### src/rtl/mac_pkg.sv
// Shared types and arithmetic helpers for the pipelined signed MAC.
// Clamp limits are derived from the accumulator width so one package serves every instance.
package mac_pkg;

  localparam int MAX_ACC_W = 64;

  typedef logic signed [MAX_ACC_W-1:0] wide_t;

  typedef struct packed {
    logic                 ovf;
    logic [MAX_ACC_W-1:0] sum;
  } sat_res_t;

  function automatic wide_t acc_max(input int acc_w);
    wide_t one;
    one = 1;
    return (one <<< (acc_w - 1)) - one;
  endfunction

  function automatic wide_t acc_min(input int acc_w);
    wide_t one;
    one = 1;
    return -acc_max(acc_w) - one;
  endfunction

  // Both operands lie inside the acc_w range, so one guard bit above MAX_ACC_W is enough.
  function automatic sat_res_t sat_add(input wide_t acc, input wide_t p, input int acc_w);
    logic signed [MAX_ACC_W:0] w_sum;
    logic signed [MAX_ACC_W:0] w_hi;
    logic signed [MAX_ACC_W:0] w_lo;
    sat_res_t res;
    w_sum = {acc[MAX_ACC_W-1], acc} + {p[MAX_ACC_W-1], p};
    w_hi  = {1'b0, acc_max(acc_w)};
    w_lo  = {1'b1, acc_min(acc_w)};
    res.ovf = 1'b1;
    if (w_sum > w_hi) begin
      res.sum = w_hi[MAX_ACC_W-1:0];
    end else if (w_sum < w_lo) begin
      res.sum = w_lo[MAX_ACC_W-1:0];
    end else begin
      res.ovf = 1'b0;
      res.sum = w_sum[MAX_ACC_W-1:0];
    end
    return res;
  endfunction

  function automatic bit params_ok(input int data_w, input int acc_w, input int acc_len);
    return (data_w >= 1) && (acc_w >= 2 * data_w) && (acc_w <= MAX_ACC_W) && (acc_len >= 1);
  endfunction

endpackage

### src/rtl/mult_pipe.sv
// Two-stage signed DATA_W x DATA_W multiplier: operand register, then product register.
// i_clr empties both stages even while i_en holds the pipe.
module mult_pipe #(
  parameter int DATA_W = 8
) (
  input  logic                       i_clk,
  input  logic                       i_rst_n,
  input  logic                       i_en,
  input  logic                       i_clr,
  input  logic                       i_valid,
  input  logic signed [DATA_W-1:0]   i_a,
  input  logic signed [DATA_W-1:0]   i_b,
  output logic                       o_valid,
  output logic signed [2*DATA_W-1:0] o_p
);

  logic                       r_v1;
  logic                       r_v2;
  logic signed [DATA_W-1:0]   r_a;
  logic signed [DATA_W-1:0]   r_b;
  logic signed [2*DATA_W-1:0] r_p;

  always_ff @(posedge i_clk or negedge i_rst_n) begin
    if (!i_rst_n) begin
      r_v1 <= 1'b0;
      r_v2 <= 1'b0;
      r_a  <= '0;
      r_b  <= '0;
      r_p  <= '0;
    end else if (i_clr) begin
      r_v1 <= 1'b0;
      r_v2 <= 1'b0;
    end else if (i_en) begin
      r_v1 <= i_valid;
      r_a  <= i_a;
      r_b  <= i_b;
      r_v2 <= r_v1;
      r_p  <= (2*DATA_W)'(r_a) * (2*DATA_W)'(r_b);
    end
  end

  assign o_valid = r_v2;
  assign o_p     = r_p;

endmodule

### src/rtl/mac_pipe.sv
// Pipelined signed multiply-accumulate: ACC_LEN saturated products per emitted sum.
// Handshake: a pair moves on in_valid && in_ready, a sum on out_valid && out_ready; a held output stalls the whole pipe.
module mac_pipe
  import mac_pkg::*;
#(
  parameter int DATA_W  = 8,
  parameter int ACC_W   = 32,
  parameter int ACC_LEN = 9
) (
  input  logic                     clk,
  input  logic                     rst,
  input  logic                     clear,
  input  logic                     in_valid,
  output logic                     in_ready,
  input  logic signed [DATA_W-1:0] d_in_a,
  input  logic signed [DATA_W-1:0] d_in_b,
  output logic                     out_valid,
  input  logic                     out_ready,
  output logic signed [ACC_W-1:0]  d_out,
  output logic                     sat
);

  if (!params_ok(DATA_W, ACC_W, ACC_LEN)) begin : g_bad_params
    $error("mac_pipe: illegal DATA_W/ACC_W/ACC_LEN combination");
  end

  localparam int                CNT_W    = (ACC_LEN > 1) ? $clog2(ACC_LEN) : 1;
  localparam logic [CNT_W-1:0]  CNT_LAST = CNT_W'(ACC_LEN - 1);

  logic                       w_adv;
  logic                       w_accept;
  logic                       w_p_valid;
  logic signed [2*DATA_W-1:0] w_p;
  logic                       w_add;
  logic                       w_last;
  sat_res_t                   w_res;
  logic signed [ACC_W-1:0]    w_sum;
  logic                       w_unused;

  logic signed [ACC_W-1:0]    r_acc;
  logic [CNT_W-1:0]           r_cnt;
  logic signed [ACC_W-1:0]    r_d_out;
  logic                       r_out_valid;
  logic                       r_sat;

  assign w_adv    = !(r_out_valid && !out_ready);
  assign in_ready = rst && w_adv && !clear;
  assign w_accept = in_valid && in_ready;

  mult_pipe #(
    .DATA_W (DATA_W)
  ) u_mult (
    .i_clk   (clk),
    .i_rst_n (rst),
    .i_en    (w_adv),
    .i_clr   (clear),
    .i_valid (w_accept),
    .i_a     (d_in_a),
    .i_b     (d_in_b),
    .o_valid (w_p_valid),
    .o_p     (w_p)
  );

  assign w_res    = sat_add(wide_t'(r_acc), wide_t'(w_p), ACC_W);
  assign w_sum    = w_res.sum[ACC_W-1:0];
  assign w_unused = ^w_res.sum;
  assign w_add    = w_adv && w_p_valid && !clear;
  assign w_last   = w_add && (r_cnt == CNT_LAST);

  // Accumulator restarts from zero after the last add, so the first add of a window sees acc=0.
  always_ff @(posedge clk or negedge rst) begin
    if (!rst) begin
      r_acc <= '0;
      r_cnt <= '0;
      r_sat <= 1'b0;
    end else if (clear) begin
      r_acc <= '0;
      r_cnt <= '0;
      r_sat <= 1'b0;
    end else if (w_add) begin
      r_sat <= (r_cnt == '0) ? w_res.ovf : (r_sat | w_res.ovf);
      if (r_cnt == CNT_LAST) begin
        r_acc <= '0;
        r_cnt <= '0;
      end else begin
        r_acc <= w_sum;
        r_cnt <= r_cnt + CNT_W'(1);
      end
    end
  end

  always_ff @(posedge clk or negedge rst) begin
    if (!rst) begin
      r_d_out     <= '0;
      r_out_valid <= 1'b0;
    end else if (w_last) begin
      r_d_out     <= w_sum;
      r_out_valid <= 1'b1;
    end else if (out_ready) begin
      r_out_valid <= 1'b0;
    end
  end

  assign out_valid = r_out_valid;
  assign d_out     = r_d_out;
  assign sat       = r_sat;

endmodule

### config.mk
export PLATFORM = ihp-sg13g2
export DESIGN_NAME = mac_pipe
export DESIGN_NICKNAME = d
export VERILOG_FILES = /design/src/rtl/mac_pkg.sv /design/src/rtl/mult_pipe.sv /design/src/rtl/mac_pipe.sv
export SDC_FILE = /design/constraint.sdc
export NUM_CORES = 1
export LEC_CHECK = 0
export ABC_AREA = 0
export BUFFER_PORTS_ARGS = -buffer_cell sg13g2_buf_2
export CORE_ASPECT_RATIO = 0.75
export CORE_MARGIN = 17
export CORE_UTILIZATION = 57
export DETAILED_ROUTE_END_ITERATION = 10
export HOLD_SLACK_MARGIN = 0.15
export PLACE_DENSITY = 0.79
export SYNTH_ARGS = -nofsm -noshare
export SYNTH_HDL_FRONTEND = slang
export SYNTH_SLANG_ARGS = --single-unit
### constraint.sdc
create_clock -name clk -period 2.35 [get_ports clk]
set_input_delay 0.47 -clock clk [delete_from_list [all_inputs] [get_ports clk]]
set_output_delay 0.47 -clock clk [all_outputs]
set_load 0.01 [all_outputs]
======== Word level (Yosys, flattened, before mapping) ========
Cells that the tools add are included.
storage, ports and cells
  bits in registers ....................... 104
  logic and storage cells ................. 53
  output and inout port bits .............. 35
operators by class
  bitwise logic cells ..................... 3
  muxes and demuxes ....................... 19
  add/subtract/negate cells ............... 2
  reduce and logical (&&, ||, !) cells .... 14
  equality and inequality tests ........... 2
  magnitude comparators ................... 2
  $mul .................................... 1
operators with widths
  operator                                                         number
  2-to-1 mux 32 bit                                                5
  adder 32 x 16 -> 33 bit                                          1
  greater-than comparator 33 x 32 -> 1 bit, second input constant  1
  < comparator 33 x 32 -> 1 bit, second input constant             1
  multiplier 8 x 8 -> 16 bit                                       1
  2-to-1 mux 4 bit                                                 3
  2-to-1 mux 1 bit                                                 11
  logical AND 1 bit                                                7
  adder 4 x 1 -> 4 bit, second input constant                      1
  == test 4 bit, second input constant                             1
  logical NOT 4 bit                                                1
  nonzero test 2 bit                                               2
  logical NOT 1 bit                                                3
  inequality test 2 bit, second input constant                     1
  inverter 1 bit                                                   2
  AND reduction 2 bit                                              1
  OR 1 bit                                                         1

======== Depth between registers and ports, before layout ========
  depth after elaboration ................. 8
  mapped depth ............................ 19
  depth with buffers taken out ............ 15

======== Modules after synthesis ========
Synthesis repeated with hierarchy kept, for this count alone.
second synthesis, totals
  cell total of the unflattened synthesis .. 1384
  area total of the unflattened synthesis .. 18159.7 um2
modules (own cells, without submodules)
  module     area each (um2)  cells an instance  instances  sequential area each (um2)
  mac_pipe   9701.9           693                1          3429.2
  mult_pipe  8457.8           691                1          1665.6

======== Worst setup path before layout ========
No wires, ideal clock.
  path kind ............................... reg2reg
  start ................................... register u_mult.r_b[6]
  end ..................................... register u_mult.r_p[11], in the netlist u_mult.o_p[11]
  clock period less this slack ............ 2384 ps
  setup slack ............................. -34 ps
  required time ........................... 2224 ps
  cell stages (with the launch flop) ...... 18
  data arrival time ....................... 2258 ps
  path buffers ............................ 2
  path through ............................ dfrbpq_1 > buf_4 > nand2_1 > xnor2_1 > a221oi_1 > a21oi_1 > xnor2_1 > xnor2_1 > xnor2_1 > xnor2_1 > o21ai_1 > a22oi_1 > buf_8 > a22oi_1 > or3_1 > a221oi_1 > xnor2_1 > o21ai_1
between the ends
  word-level cells in the longest chain between the ends .. 1
RTL lines
  what                        line             text
  from (decl)                 mult_pipe.sv:20  logic signed [DATA_W-1:0] r_b;
  from (signal assigned)      mult_pipe.sv:36  r_b <= i_b;
  multiplier 8 x 8 -> 16 bit  mult_pipe.sv:38  r_p <= (2*DATA_W)'(r_a) * (2*DATA_W)'(r_b);
  to (signal assigned)        mult_pipe.sv:38
  to (decl)                   mult_pipe.sv:21  logic signed [2*DATA_W-1:0] r_p;
Every way passes these cells.
A chain may end at the register's enable or synchronous reset.

======== Worst setup path in the final report ========
  start ................................... register r_acc[1]
  end ..................................... register r_d_out[29], in the netlist d_out[29]
between the ends
  word-level cells in the longest chain between the ends .. 4
RTL lines
  what                           line            text
  from (decl)                    mac_pipe.sv:40  logic signed [ACC_W-1:0] r_acc;
  from (signal assigned)         mac_pipe.sv:86  r_acc <= w_sum;
  adder 32 x 16 -> 33 bit (*)    mac_pkg.sv:32   w_sum = {acc[MAX_ACC_W-1], acc} + {p[MAX_ACC_W-1], p};
  < comparator 33 x 32 -> 1 bit  mac_pkg.sv:38   end else if (w_sum < w_lo) begin
  2-to-1 mux 32 bit              mac_pkg.sv:38
  2-to-1 mux 32 bit (*)          mac_pkg.sv:36   if (w_sum > w_hi) begin
  to (signal assigned)           mac_pipe.sv:97  r_d_out <= w_sum;
  to (decl)                      mac_pipe.sv:42  logic signed [ACC_W-1:0] r_d_out;
Mark *: on every way between the ends. The rest lies on a longest branch, timed or not.

==> results.md <==
- GPL Wtd Cong: 0.493
- Leak: 598 nW
- Pin count of the biggest net entering global routing: 17
- Share of post-route cells with drive strength above 1: 16.3%
- Fillcell total: 1199
- DP Wirelength: 28000 um
- Fin. Hold Viols: 0
- Vias: 10800
- Setup violators final: 70
- DRT iter0 DRCs: 740
- Die ar.: 0.0418 mm^2
- FF+latch area: 0.00513 mm^2
- Area Growth Syn to Fin: 29.2%
- IO Pins: 56
- Multi-input logic area: 0.0107 mm^2
- Outcome: finished with violations
- Synth warnings: 1
- Worst setup SP type: flip-flop
- Worst setup margin: -271 ps
- Layout Nets: 1714
- Clk Latency, worst-skew pair: 310 ps
- Worst reg2reg path depth: 17
- GRT Util Overall: 11.8%
- Post-Synthesis Net Count: 1305
- Hold Crit Depth: 2
- CTS sink cnt: 104
- Reg2Reg Capture Point: d_out[29]$_DFFE_PN0P_
- Hold crit path type: flip-flop to flip-flop
- DR vias/cell: 6.34
- Gate Count Post-Synth: 1284
- Clock skew: 9.35 ps
- Routed WL: 41000 um
- Max-fanout violation count: 1
- Vias in the first global route: 10000
- Initial antenna violation count: 0
- Crit-path max FO: 4
- Hold Crit Start: r_acc[29]$_DFFE_PN0P_
- Tot Pwr: 0.00821 W
- Die Span Y: 181 um
- Row count: 38
- Crit path capture type: flip-flop
- Tap Cells: 0
- Core area: 0.0282 mm^2
- Synth Area per Inst: 12.9 um^2
- Crit path DAT: 2790 ps
- Syn Std Cell Area: 0.0165 mm^2
- Total grt overflow: 0
- Minimum clock period: 2620 ps
- Synth unique cells: 34
- Req. time, crit path: 2520 ps
- PortBufs: 55
- TritonRoute pass-1 iters: 5
- Seq/Total Area, Yosys: 30.8%
- WS Path Type: flip-flop to flip-flop
- Worst-margin pin slew: 346 ps
- Die Width: 231 um
- DRC: 0
- RR Startpoint: r_acc[1]$_DFFE_PN0P_
- Worst reg-to-reg setup slack: -270 ps
- Max Clock Freq: 381 MHz
- Hold Buf Count CTS: 0
- Max-slew headroom: 86.2%
- Failing checks: max-fanout violations, negative setup slack
- Final core utilization: 75.7%
- TritonCTS clock tree: built
- Starting Density: 58.6%
- Htree depth: 4
- Final ANT Viol Nets: 0
- Fin crit share: 112%
- RSZ-0062 raised after global routing: true
- Hold endpoint: r_acc[29]$_DFFE_PN0P_
- WL/cell: 24.1 um
- Max VDD drop: 0.0102 V
- Max cap viols: 0
- First-pass GRT wire length: 60900 um
- Antenna diode count: 0
- Clk buf depth: 2
- Synth Register Bits: 104
- CTS root buffer: buf_8
- Pwr per Cell Area: 385 mW/mm^2
- Final max-slew violation count: 0
- CTS clk-pin slew, worst paths: 30 ps
- Total CTS buffers: 17
## how the worst max path moves through the flow
| stage | from | end |
|---|---|---|
| 2_1_floorplan | u_mult.r_a[5]$_DFFE_PN0P_ | u_mult.o_p[11]$_DFFE_PN0P_ |
| 3_3_place_gp | u_mult.r_a[4]$_DFFE_PN0P_ | u_mult.o_p[11]$_DFFE_PN0P_ |
| 3_5_place_dp | u_mult.r_a[4]$_DFFE_PN0P_ | u_mult.o_p[11]$_DFFE_PN0P_ |
| 4_1_cts | u_mult.r_a[5]$_DFFE_PN0P_ | u_mult.o_p[11]$_DFFE_PN0P_ |
| 5_1_grt | r_acc[1]$_DFFE_PN0P_ | d_out[29]$_DFFE_PN0P_ |
| 6_report | r_acc[1]$_DFFE_PN0P_ | d_out[29]$_DFFE_PN0P_ |
## power by group
part / total, W / switching, W / internal [W]
combinational: 0.00383 / 0.00210 / 0.00174
clock: 0.00159 / 0.000563 / 0.00103
sequential: 0.00279 / 0.000155 / 0.00263
## cell families after synthesis
| kind of cell | share of synthesized area [%] |
|---|---|
| DFF | 30.8 |
| muxes | 2.09 |
| and+or+nand+nor | 26.6 |
| AOI/OAI and AO/OA | 20.4 |
| xor gates and xnor gates | 12.7 |
| buffers and inverters | 7.37 |
## synth_stat cells (all sizes together)
library cell	instances	area, um^2
nand2	183	1340
o21ai	152	1380
a21oi	130	1200
nor2	110	798
buf	108	983
dfrbpq	104	5090
xnor2	97	1410
xor2	48	697
inv	43	234
nand3	41	372
a22oi	33	358
nor3	32	290
nand2b	29	263
and2	27	245
mux2	19	345
a21o	17	216
or2	17	154
a221oi	15	218
nor2b	15	136
nand4	13	142
nor4	13	152
or3	13	165
and3	10	127
and4	6	87.1
or4	5	72.6
nand3b	4	50.8
## cells in the final DEF (no fill, tap or decap), types with 15 or more instances in the layout
cell	n
dfrbpq_2	17
buf_1	354
mux2_1	19
buf_16	21
buf_2	104
dfrbpq_1	87
nand3_1	41
nand2_1	170
nor3_1	27
a22oi_1	33
xor2_1	48
and2_1	25
o21ai_1	152
xnor2_1	97
a21oi_2	58
nand2b_1	28
a21oi_1	72
a21o_1	16
nor2_1	103
inv_1	51
a221oi_1	15
buf_8	29
or2_1	17
## per-stage QoR
step | instances | worst slack, ps | area [um^2] | TNS, ps | hold WS [ps]
4_1_cts | 1660 | -90.3 | 20400 | -370 | 290
3_5_place_dp | 1570 | -154 | 18800 | -1640 | 281
2_1_floorplan | 1284 | -15.6 | 16500 | -15.6 | 263
6_report | 1699 | -271 | 21400 | -10520 | 285
3_3_place_gp | 1570 | -112 | 18800 | -297 | 273
5_1_grt | 1699 | -500 | 21400 | -23750 | 315
## worst max-delay path, stage by stage (launching register included)
cell and delay (ps):
dfrbpq_2 200, a22oi_1 150, or3_1 150, nand3_1 120, buf_1 110, a221oi_1 250
nor3_1 100, o21ai_1 140, o21ai_1 150, buf_2 120, a21oi_2 120, o21ai_1 170
nand2b_2 180, buf_2 120, nor2_2 70, nor3_1 50, a221oi_1 170, a21oi_1 110
## final cells by class
| cell class | instances | share of cell area [%] |
|---|---|---|
| multi-input combinational | 1029 | 50.1 |
| sequential | 104 | 24.0 |
| timing repair buffer | 498 | 21.1 |
| clock buffer | 17 | 3.51 |
| inverter | 43 | 1.10 |
| clock inverter | 8 | 0.204 |
## registers in the layout, summed over array words and instances, names as in the netlist
register / count
d_out: 32
r_acc: 32
u_mult.o_p: 16
u_mult.r_a: 8
u_mult.r_b: 8
r_cnt: 4
out_valid: 1
sat: 1
u_mult.o_valid: 1
u_mult.r_v1: 1
## per-layer routing
metal,GRT usage (%),share of wire (%),vias up,wire [um]
Metal1,-,-,5271,-
Metal2,28.8,50,4936,20500
Metal3,19.2,43,562,17700
Metal4,0.251,6.8,9,2770
Metal5,0,0.19,-,77
## repair_timing
| item | CTS | global route |
|---|---|---|
| pin swaps | 66 | 103 |
| endpoints found under the setup margin | 59 | 72 |
| gates resized for setup | 59 | 107 |
| setup buffers | 65 | 49 |
No activity file was read; power rests on OpenSTA's default activity.
